==> config.mk <==
export PLATFORM = ihp-sg13g2
export DESIGN_NAME = ahbreg_bank
export DESIGN_NICKNAME = d
export VERILOG_FILES = /design/src/rtl/ahbreg_bank.sv
export SDC_FILE = /design/constraint.sdc
export NUM_CORES = 1
export LEC_CHECK = 0
export BUFFER_PORTS_ARGS = -buffer_cell sg13g2_buf_2
export CAP_MARGIN = 20
export CORE_MARGIN = 20
export CORE_UTILIZATION = 44
export CTS_CLUSTER_DIAMETER = 100
export DETAILED_ROUTE_END_ITERATION = 8
export GPL_ROUTABILITY_DRIVEN = 0
export PLACE_DENSITY = 0.85
export SLEW_MARGIN = 25
export SYNTH_ARGS = -nofsm -noshare
export SYNTH_HDL_FRONTEND = slang
export SYNTH_SLANG_ARGS = --single-unit
==> constraint.sdc <==
create_clock -name hclk -period 4.9 [get_ports hclk]
set_input_delay 0.245 -clock hclk [delete_from_list [all_inputs] [get_ports hclk]]
set_output_delay 0.245 -clock hclk [all_outputs]
set_load 0.005 [all_outputs]
==> src/rtl/ahbreg_bank.sv <==
// ahbreg_bank: AHB-Lite slave with NUM_REGS 32-bit registers.
// Supports byte, halfword and word writes, read-only status slots, configurable
// wait states, and a two-cycle ERROR response for illegal accesses.
module ahbreg_bank #(
    parameter int unsigned          NUM_REGS    = 8,
    parameter logic [3:0]           BASE_NIBBLE = 4'h8,
    parameter int unsigned          WAIT_STATES = 0,
    parameter logic [NUM_REGS-1:0]  RO_MASK     = '0
) (
    input  logic                     hclk,
    input  logic                     hreset,
    input  logic [31:0]              haddr,
    input  logic [1:0]               htrans,
    input  logic                     hwrite,
    input  logic [2:0]               hsize,
    input  logic [2:0]               hburst,
    input  logic [31:0]              hwdata,
    input  logic                     hsel,
    input  logic                     hready_in,
    output logic                     hready,
    output logic [31:0]              hrdata,
    output logic [1:0]               hresp,
    input  logic [32*NUM_REGS-1:0]   status_in,
    output logic [32*NUM_REGS-1:0]   reg_out,
    output logic [NUM_REGS-1:0]      wr_pulse
);

    localparam int unsigned AW      = $clog2(NUM_REGS);
    localparam logic [1:0]  WS_LOAD = 2'(WAIT_STATES);

    typedef enum logic [1:0] {ST_IDLE, ST_WAIT, ST_ERR1, ST_ERR2} state_t;

    state_t                r_state;
    logic [1:0]            r_cnt;
    logic                  r_hready;
    logic [1:0]            r_hresp;
    logic                  r_dp_valid;
    logic                  r_dp_write;
    logic [AW-1:0]         r_idx;
    logic [3:0]            r_lanes;
    logic [31:0]           r_regs [NUM_REGS];
    logic [NUM_REGS-1:0]   r_wr_pulse;

    logic                  w_accept;
    logic                  w_err;
    logic [AW-1:0]         w_idx;
    logic [3:0]            w_lanes;
    logic                  w_commit;
    logic [31:0]           w_rword;
    logic                  w_unused_ok;

    // Burst type and the SEQ/NONSEQ distinction carry no meaning here.
    assign w_unused_ok = ^{hburst, htrans[0]};

    assign w_accept = hsel & hready_in & htrans[1] & r_hready;
    assign w_idx    = haddr[AW+1:2];
    assign w_commit = r_dp_valid & r_dp_write & r_hready;

    assign hready   = r_hready;
    assign hresp    = r_hresp;
    assign wr_pulse = r_wr_pulse;

    // Address-phase decode: flag any access that must get an ERROR response.
    always_comb begin
        w_err = 1'b0;
        if (haddr[31:28] != BASE_NIBBLE)                w_err = 1'b1;
        if ((haddr[27:0] >> (AW + 2)) != 28'd0)         w_err = 1'b1;
        if (hsize > 3'd2)                               w_err = 1'b1;
        if (hsize == 3'd1 && haddr[0])                  w_err = 1'b1;
        if (hsize == 3'd2 && haddr[1:0] != 2'b00)       w_err = 1'b1;
        if (hwrite && RO_MASK[w_idx])                   w_err = 1'b1;
    end

    // Byte-lane enables derived from transfer size and low address bits.
    always_comb begin
        case (hsize)
            3'd0:    w_lanes = 4'b0001 << haddr[1:0];
            3'd1:    w_lanes = haddr[1] ? 4'b1100 : 4'b0011;
            default: w_lanes = 4'b1111;
        endcase
    end

    // Response FSM: wait-state insertion and the two-cycle ERROR sequence.
    always_ff @(posedge hclk or posedge hreset) begin
        if (hreset) begin
            r_state  <= ST_IDLE;
            r_cnt    <= 2'd0;
            r_hready <= 1'b1;
            r_hresp  <= 2'b00;
        end else begin
            case (r_state)
                ST_IDLE, ST_ERR2: begin
                    if (w_accept && w_err) begin
                        r_state  <= ST_ERR1;
                        r_hready <= 1'b0;
                        r_hresp  <= 2'b01;
                    end else if (w_accept && WAIT_STATES != 0) begin
                        r_state  <= ST_WAIT;
                        r_cnt    <= WS_LOAD;
                        r_hready <= 1'b0;
                        r_hresp  <= 2'b00;
                    end else begin
                        r_state  <= ST_IDLE;
                        r_hready <= 1'b1;
                        r_hresp  <= 2'b00;
                    end
                end
                ST_WAIT: begin
                    r_hresp <= 2'b00;
                    if (r_cnt == 2'd1) begin
                        r_state  <= ST_IDLE;
                        r_cnt    <= 2'd0;
                        r_hready <= 1'b1;
                    end else begin
                        r_cnt <= r_cnt - 2'd1;
                    end
                end
                ST_ERR1: begin
                    r_state  <= ST_ERR2;
                    r_hready <= 1'b1;
                    r_hresp  <= 2'b01;
                end
                default: begin
                    r_state  <= ST_IDLE;
                    r_cnt    <= 2'd0;
                    r_hready <= 1'b1;
                    r_hresp  <= 2'b00;
                end
            endcase
        end
    end

    // Capture address-phase attributes; held while the data phase is stalled.
    always_ff @(posedge hclk or posedge hreset) begin
        if (hreset) begin
            r_dp_valid <= 1'b0;
            r_dp_write <= 1'b0;
            r_idx      <= '0;
            r_lanes    <= '0;
        end else if (r_hready) begin
            r_dp_valid <= w_accept & ~w_err;
            r_dp_write <= hwrite;
            r_idx      <= w_idx;
            r_lanes    <= w_lanes;
        end
    end

    // Register file: commit enabled byte lanes when an OKAY write completes.
    always_ff @(posedge hclk or posedge hreset) begin
        if (hreset) begin
            for (int unsigned i = 0; i < NUM_REGS; i++) begin
                r_regs[i] <= '0;
            end
        end else if (w_commit) begin
            for (int unsigned b = 0; b < 4; b++) begin
                if (r_lanes[b]) begin
                    r_regs[r_idx][8*b +: 8] <= hwdata[8*b +: 8];
                end
            end
        end
    end

    // One-cycle write strobe for the register just written.
    always_ff @(posedge hclk or posedge hreset) begin
        if (hreset) begin
            r_wr_pulse <= '0;
        end else begin
            r_wr_pulse <= '0;
            if (w_commit) begin
                r_wr_pulse[r_idx] <= 1'b1;
            end
        end
    end

    // Read mux: status word for read-only slots, stored word otherwise.
    always_comb begin
        w_rword = '0;
        for (int unsigned i = 0; i < NUM_REGS; i++) begin
            if (r_idx == AW'(i)) begin
                w_rword = RO_MASK[i] ? status_in[32*i +: 32] : r_regs[i];
            end
        end
        hrdata = (r_dp_valid && !r_dp_write) ? w_rword : '0;
    end

    // Flattened register contents; read-only slots present zero.
    always_comb begin
        reg_out = '0;
        for (int unsigned i = 0; i < NUM_REGS; i++) begin
            reg_out[32*i +: 32] = RO_MASK[i] ? 32'h0 : r_regs[i];
        end
    end

endmodule

==> out/results.ini, run 1 <==
[clock_tree]
clk_latency_ps=300
clk_pin_slew_ps=30
cts_tree=built
cts_buffers=44
htree_levels=3
cts_setup_buffers=0
cts_hold_buf=0
clock_path_buffers=3
cts_resized=0
clock_sinks=279
clock-root-buffer=buf_8

[final_layout]
antenna_cells=0
drive_gt1_share_pct=33.9
area_delta_synth_final_pct=21.9
nNetsFinal=1672

[drt]
wl_metal4_um=2660
ant_nets=0
post-route-drc-count=0
routed_wl_um=60700
wl_metal3_um=27900
wl_per_cell_um=45.2
wl_metal2_um=30000
via_per_inst=7.05
dr_total_vias=9467
drtPass1Iterations=5
first_iter_violations=628

[grt]
overflow=0
grt-busiest-layer=Metal2
grt_usage_pct=10.8
globalRoutemetal3Util_pct=17.8
grt_pass1_wl_um=86000
antenna_found_initial=0
first_global_vias=9637
grt_max_degree=9
grt.metal2_usage_pct=25.9
grt_use_metal4_pct=0.380

[placed_design]
portBuffers=370
dpl.hpwl_um=45800

[sta]
rsz0062_at_grt=false
fin_tns_setup_ps=0
period_share_pct=50.9
max_freq_ghz=0.401
tightest_slew_ps=544
slew_violations=0
relSlewSlack_pct=78.3
drv_fanout=0
min_period_ps=2490
hold_viol=0
setup_viol=0
fin_skew_ps=6.62

[worst_setup_path]
worstPathArrival_ps=2250
slowest_stage=buf_1
max_stage_delay_ps=290
cp-start-kind=register
critical_path.cell_chain=nand2b_2 -> nor2_2 -> buf_1 -> buf_1 -> buf_1 -> a22oi_1 -> nand4_1 -> nor2b_1 -> buf_2
critPathKind=register to output port
crit_fanout=8
crit_required_ps=4660
worst_setup_path_end_kind=output port
cp_common_cell=buf_1

[floorplan]
die_area_mm2=0.0710
core_mm2=0.0504
die_w_um=266
fp-row-count=59
io_pins=632
initial_core_util_pct=44.8
tap_cells=0
dieHeight_um=266

[synthesis]
syn_nets=1273
netlist_area_mm2=0.0226
yosys.area.top_type=dfrbpq_1
ys_ff_latch=279
synth_top_area_share_pct=60.6
yosysSeqAreaShare_pct=60.6
synthCells=940
yosys-top-cells-area=dfrbpq_1, mux2_1, a22oi_1
synthDistinctLibCells=31
avgSynthCellArea_um2=24.0
synth.yosys.warnings=1

[pwr]
p_total_mw=5.74
p_leak_nw=1670
vdd_drop_max_mv=4.63
p_per_area_mw_per_mm2=209

[worst_hold_path]
hp-class=input port to register

[flow_run]
cap_viol_max_count=0

[outcome]
status=complete, no violations

[critical path: cells and delay by family, from the launching register on]
| family | cells | cell delay (ps) |
|---|---|---|
| DFF | 1 | 270 |
| and+or+nand+nor | 4 | 640 |
| buffers and inverters | 4 | 900 |
| AOI/OAI and AO/OA | 1 | 120 |
[layer usage]
layer   up-vias  part of all wire [%]
Metal1     4452                     -
Metal4        6                   4.4
Metal3      402                    46
Metal5        -                 0.092
Metal2     4607                    50
[flip-flops by register name (all words and copies together) (netlist names)]
| register | flops |
|---|---|
| hready | 1 |
| hresp | 1 |
| r_cnt | 2 |
| r_dp_valid | 1 |
| r_dp_write | 1 |
| r_idx | 3 |
| r_lanes | 4 |
| r_state | 2 |
| reg_out | 256 |
| wr_pulse | 8 |
[per-stage QoR]
step                      util (%)  hold WS, ps  instance area, µm²  instances  setup slack, ps
after global placement        50.5          284               25500       1293             2770
after floorplan                  -          272               22600        940             2070
after CTS                     54.6          128               27500       1343             2390
after global routing          54.6          113               27500       1343             2250
after detailed placement      50.5          291               25500       1293             2730
final                         54.6          149               27500       1343             2410
[report_power, final]
part,total (mW),switching (mW),internal [mW]
logic,0.490,0.245,0.245
registers,3.26,0.0908,3.17
clock network,1.99,0.669,1.32
[path summary, 6_finish.rpt]
path	from	to	slack, ps	depth (start not counted)
worst max-delay path	r_idx[0]$_DFFE_PP0P_	hrdata[6]	2410	9
worst min-delay path	haddr[4]	r_idx[2]$_DFFE_PP0P_	150	2
worst max register to register	r_idx[2]$_DFFE_PP0P_	reg_out[252]$_DFFE_PP0P_	3030	4
worst min register to register	r_cnt[0]$_DFFE_PP0P_	r_cnt[0]$_DFFE_PP0P_	300	1
max in group asynchronous	hreset	reg_out[79]$_DFFE_PP0P_	3430	7
min in group asynchronous	hreset	reg_out[93]$_DFFE_PP0P_	220	2
[layout by cell type (no fill, tap or decap), drive strengths merged]
cell type  count
a22oi        128
or2            1
nand2         36
nor2b         32
o21ai          7
inv            7
mux2         262
tielo          1
and2           1
or4            1
and4           2
nand4         36
nand2b         8
nor2          17
nand3          1
a21oi          6
buf          506
xnor2          2
nor3           4
dfrbpq       279
nor4           6
[synthesized netlist by cell type, drive strengths merged]
master  count
nand2b      8
or2         1
nand4      36
and4        2
xnor2       2
mux2      262
nand2      36
nor2       17
dfrbpq    279
a22oi     128
or4         1
tielo       1
and2        1
inv         6
nor2b      32
o21ai       7
buf       104
a21oi       6
nor3        4
nor4        6
nand3       1
[logic make-up (layout without fill, tap and decap cells)]
logic type	count (synthesis)	after routing	synth area share (%)
simple gates	145	145	6.33
buf+inv	110	513	5.13
compound gates	141	141	6.68
other cells	1	1	0.0322
mux	262	262	21.1
flops	279	279	60.6
xor+xnor	2	2	0.129
[final cells by class]
| cell class | instances | area [µm²] |
|---|---|---|
| clock buffers | 49 | 2030 |
| flip-flops and latches | 279 | 13700 |
| clock inverters | 1 | 5.44 |
| multi-input cells | 550 | 7730 |
| fillers | 2521 | 22900 |
| inverters | 6 | 76.2 |
| repair buffers | 457 | 3990 |
| tie cells | 1 | 7.26 |
No activity file was read; power rests on OpenSTA's default activity.
==> inputs of run 2 (changes only) <==
--- a/config.mk
+++ b/config.mk
@@ -8,11 +8,11 @@
 export BUFFER_PORTS_ARGS = -buffer_cell sg13g2_buf_2
 export CAP_MARGIN = 20
 export CORE_MARGIN = 20
-export CORE_UTILIZATION = 44
+export CORE_UTILIZATION = 45
 export CTS_CLUSTER_DIAMETER = 100
 export DETAILED_ROUTE_END_ITERATION = 8
 export GPL_ROUTABILITY_DRIVEN = 0
-export PLACE_DENSITY = 0.85
+export PLACE_DENSITY = 0.83
 export SLEW_MARGIN = 25
 export SYNTH_ARGS = -nofsm -noshare
 export SYNTH_HDL_FRONTEND = slang
==> constraint.sdc (replaced) <==
create_clock -name hclk -period 2.4 [get_ports hclk]
set_input_delay 0.12 -clock hclk [delete_from_list [all_inputs] [get_ports hclk]]
set_output_delay 0.12 -clock hclk [all_outputs]
set_load 0.005 [all_outputs]
==> out/results.ini, run 2 (synthesis results as in run 1) <==
[floorplan]
tap_cells=0
io_pins=632
initial_core_util_pct=46.0
die_w_um=264
fp-row-count=58
die_area_mm2=0.0697
dieHeight_um=264
core_mm2=0.0490

[sta]
relSlewSlack_pct=79.2
period_share_pct=83.9
tightest_slew_ps=521
min_period_ps=2010
slew_violations=0
max_freq_ghz=0.497
drv_fanout=0
rsz0062_at_grt=false
fin_tns_setup_ps=0
hold_viol=0
fin_skew_ps=6.57
setup_viol=0

[final_layout]
largest_reg_flops=256
seq_area_mm2=0.0137
mostFrequentLayoutCell=buf_2
nNetsFinal=1693
fin_cells=1364
antenna_cells=0
layout_common_cells=buf_2, dfrbpq_1, mux2_1
area_delta_synth_final_pct=22.9
drive_gt1_share_pct=33.9
fin_util_pct=56.5
multi_input_area_mm2=0.00773
nFillCells=2435

[worst_setup_path]
max_stage_delay_ps=350
critPathKind=register to output port
worstPathArrival_ps=1890
cp_common_cell=buf_2
worst_setup_path_end_kind=output port
cp-start-kind=register
crit_required_ps=2280
critical_path.cell_chain=inv_8 -> nor3_2 -> buf_2 -> buf_1 -> a22oi_1 -> nand4_1 -> nor2b_1 -> buf_2
critPathBufInv=4
crit_family=buffers and inverters
slowest_stage=nor3_2
crit_fanout=8

[drt]
first_iter_violations=598
routed_wl_um=60900
wl_metal4_um=2140
ant_nets=0
dr_total_vias=9341
highest_layer=Metal4
wl_metal2_um=30100
wl_per_cell_um=44.6
post-route-drc-count=0
drtPass1Iterations=5
via_per_inst=6.85
wl_metal3_um=28700

[clock_tree]
clock_path_buffers=3
clock_sinks=279
clk_latency_ps=300
clock-root-buffer=buf_8
cts_buffers=44
clk_pin_slew_ps=30
htree_levels=3
cts_tree=built

[grt]
grt_max_degree=9
grt_usage_pct=11.1
antenna_found_initial=0
first_global_vias=9853
overflow=0
grt_pass1_wl_um=86000

[pwr]
p_leak_nw=1560
p_per_area_mw_per_mm2=423
vdd_drop_max_mv=4.17
p_total_mw=11.7

[placed_design]
place_inst=1310
dpl.hpwl_um=46200
portBuffers=370

[worst_hold_path]
hp-class=input port to register

[flow_run]
cap_viol_max_count=0

[outcome]
status=complete, no violations

==> run 2: cell types whose count changed in the layout (fill, tap and decap cells not counted), sizes merged <==
cell,change
buf,+17
dlygate4sd3,+4
==> run 2: what timing repair did <==
item	CTS	global route
endpoints found under the setup margin	0	0
hold buffers	0	4
hold endpoints to repair	0	4
setup buffers	0	0
resized for setup	0	0
==> run 2: area by class of cell <==
type | count | share of cell area (%)
sequential | 279 | 49.3
multi-input combinational | 550 | 27.9
clock inverter | 1 | 0.0196
inverter | 6 | 0.288
clock buffer | 49 | 7.31
timing repair buffer | 478 | 15.2
tie | 1 | 0.0262
==> run 2: path summary, 6_finish.rpt <==
path	to	slack, ps	start	cells past startpoint
max in group asynchronous	reg_out[38]$_DFFE_PP0P_	1450	hreset	6
min in group asynchronous	reg_out[86]$_DFFE_PP0P_	190	hreset	3
min	reg_out[239]$_DFFE_PP0P_	60	hwdata[15]	2
max	hrdata[19]	390	r_idx[2]$_DFFE_PP0P_	8
min reg2reg	r_cnt[0]$_DFFE_PP0P_	300	r_cnt[0]$_DFFE_PP0P_	1
max reg2reg	reg_out[117]$_DFFE_PP0P_	570	hready$_DFFE_PP1P_	5
==> run 2: metal layers <==
layer / global-route usage [%] / vias up
Metal1: - / 4506
Metal2: 26.2 / 4499
Metal3: 18.7 / 336
Metal4: 0.312 / 0
Metal5: 0 / -
==> run 2: per-stage QoR <==
stage	setup slack [ps]	instance area (µm²)	hold WS, ps
after detailed placement	604	25600	291
after global placement	659	25600	284
after global routing	216	27700	31.8
after floorplan	851	22600	264
after CTS	337	27700	3.09
final	387	27700	59.1
==> run 2: report_power, final <==
| part | internal, mW | switching, mW |
|---|---|---|
| combinational | 0.511 | 0.506 |
| clock | 2.69 | 1.36 |
| sequential | 6.47 | 0.183 |
| total | 9.67 | 2.05 |
==> inputs of run 3 (changes only) <==
--- a/config.mk
+++ b/config.mk
@@ -8,11 +8,11 @@
 export BUFFER_PORTS_ARGS = -buffer_cell sg13g2_buf_2
 export CAP_MARGIN = 20
 export CORE_MARGIN = 20
-export CORE_UTILIZATION = 45
+export CORE_UTILIZATION = 44
 export CTS_CLUSTER_DIAMETER = 100
 export DETAILED_ROUTE_END_ITERATION = 8
 export GPL_ROUTABILITY_DRIVEN = 0
-export PLACE_DENSITY = 0.83
+export PLACE_DENSITY = 0.85
 export SLEW_MARGIN = 25
 export SYNTH_ARGS = -nofsm -noshare
 export SYNTH_HDL_FRONTEND = slang
==> constraint.sdc (replaced) <==
create_clock -name hclk -period 1.7 [get_ports hclk]
set_input_delay 0.085 -clock hclk [delete_from_list [all_inputs] [get_ports hclk]]
set_output_delay 0.085 -clock hclk [all_outputs]
set_load 0.005 [all_outputs]
==> out/results.ini, run 3 (synthesis results as in run 1) <==
[sta]
relSlewSlack_pct=86.4
hold_viol=0
max_freq_ghz=0.609
drv_fanout=0
tightest_slew_ps=342
worst_slack_ps=57.6
period_share_pct=96.6
fin_skew_ps=6.11
setup_viol=0
slew_violations=0
min_period_ps=1640

[grt]
grt_usage_pct=10.9
grt_use_metal4_pct=0.290
grt-busiest-layer=Metal2
globalRoutemetal3Util_pct=17.8
overflow=0
grt.metal2_usage_pct=26.3
grt_max_degree=9
antenna_found_initial=0
first_global_vias=9816
grt_pass1_wl_um=87000

[pwr]
vdd_drop_max_mv=7.04
cellInternalPower_mw=13.7
p_leak_nw=1630
p_sw_share_pct=17.3
p_switching_mw=2.88
p_per_area_mw_per_mm2=584
seqPwrFrac_pct=56.5
p_clk_share_pct=34.2
p_comb_share_pct=9.3

[worst_setup_path]
rr_startpoint=hready$_DFFE_PP1P_
crit_fanout=8
rrSetupSlack_ps=60
critPathKind=register to register
worstPathArrival_ps=1820
cp-start-kind=register
worstRegToRegCells=5
crit_required_ps=1880
worst_setup_path_end_kind=register
rr_endpoint=reg_out[134]$_DFFE_PP0P_

[drt]
routed_wl_um=61200
via_per_inst=6.85
ant_nets=0
wl_per_cell_um=43.3
dr_total_vias=9682
drtPass1Iterations=5
post-route-drc-count=0
first_iter_violations=561

[floorplan]
tap_cells=0
fp-row-count=59
core_mm2=0.0504
initial_core_util_pct=44.8
dieHeight_um=266
die_area_mm2=0.0710
die_w_um=266
io_pins=632

[final_layout]
seq_area_mm2=0.0137
antenna_cells=0
area_delta_synth_final_pct=26.2
mostFrequentLayoutCell=buf_2
fin_util_pct=56.5
nNetsFinal=1742
largest_reg_flops=256
multi_input_area_mm2=0.00774
drive_gt1_share_pct=36.9
design_area_mm2=0.0285
fin_cells=1413
nFillCells=2475
layout_common_cells=buf_2, dfrbpq_1, mux2_1

[worst_hold_path]
holdPathEnd=reg_out[153]$_DFFE_PP0P_
min-delay-start=hwdata[25]
hp-class=input port to register
min_path_cells=2

[clock_tree]
htree_levels=3
clk_latency_ps=300
cts_tree=built
clock_sinks=279
clk_pin_slew_ps=30
clock_path_buffers=3
clock-root-buffer=buf_8
cts_buffers=44

[flow_run]
cap_viol_max_count=0

[placed_design]
pre_cts_slack_ps=28.3
dpl.hpwl_um=46600
place_area_mm2=0.0260
portBuffers=370
place_inst=1343

[outcome]
status=complete, no violations

==> run 3: layout make-up <==
cell class | count | area share [%]
Clock buffer | 49 | 7.11
Timing Repair Buffer | 527 | 17.4
Inverter | 6 | 0.280
Multi-Input combinational cell | 550 | 27.2
Clock inverter | 1 | 0.0191
Tie cell | 1 | 0.0255
Sequential cell | 279 | 48.0
==> run 3: stage by stage <==
stage,hold slack (ps),TNS (ps),power [mW]
3_5_place_dp,286,0,10.9
4_1_cts,2.70,0,16.6
5_1_grt,1.54,-28.5,17.0
3_3_place_gp,285,0,10.9
6_report,34.2,0,16.6
2_1_floorplan,229,0,10.2
==> run 3: repair_timing <==
action	in CTS	in global routing
setup buffers	7	5
pin swaps	4	7
endpoints found under the hold margin	21	6
hold buffers	7	2
endpoints found under the setup margin	32	63
resized for setup	11	16
==> run 3: per-layer routing <==
| metal | up-vias | routed length [µm] |
|---|---|---|
| Metal1 | 4605 | - |
| Metal2 | 4690 | 30800 |
| Metal3 | 383 | 28100 |
| Metal4 | 4 | 2310 |
| Metal5 | - | 49 |
==> run 3: worst max path at each step <==
| stage | from | to | cells past startpoint |
|---|---|---|---|
| floorplan | hreset | hready$_DFFE_PP1P_ | 1 |
| global placement | hready$_DFFE_PP1P_ | reg_out[9]$_DFFE_PP0P_ | 5 |
| detailed placement | hready$_DFFE_PP1P_ | reg_out[15]$_DFFE_PP0P_ | 5 |
| CTS | r_idx[1]$_DFFE_PP0P_ | hrdata[1] | 8 |
| global route | hready$_DFFE_PP1P_ | reg_out[134]$_DFFE_PP0P_ | 5 |
| finish | hready$_DFFE_PP1P_ | reg_out[134]$_DFFE_PP0P_ | 5 |
==> run 3: power by group through the flow <==
stage	logic, mW	registers (mW)	clock network (mW)
global route	1.66	9.43	5.94
finish	1.55	9.40	5.68
CTS	1.51	9.40	5.72
detailed placement	1.46	9.45	0
global placement	1.42	9.43	0
floorplan	0.863	9.37	0
==> run 3: critical path: stages, from the launching register on <==
cell and delay, ps:
dfrbpq_1 270, inv_16 40, nand4_1 290, nor3_2 350
nand2_2 360, mux2_1 210
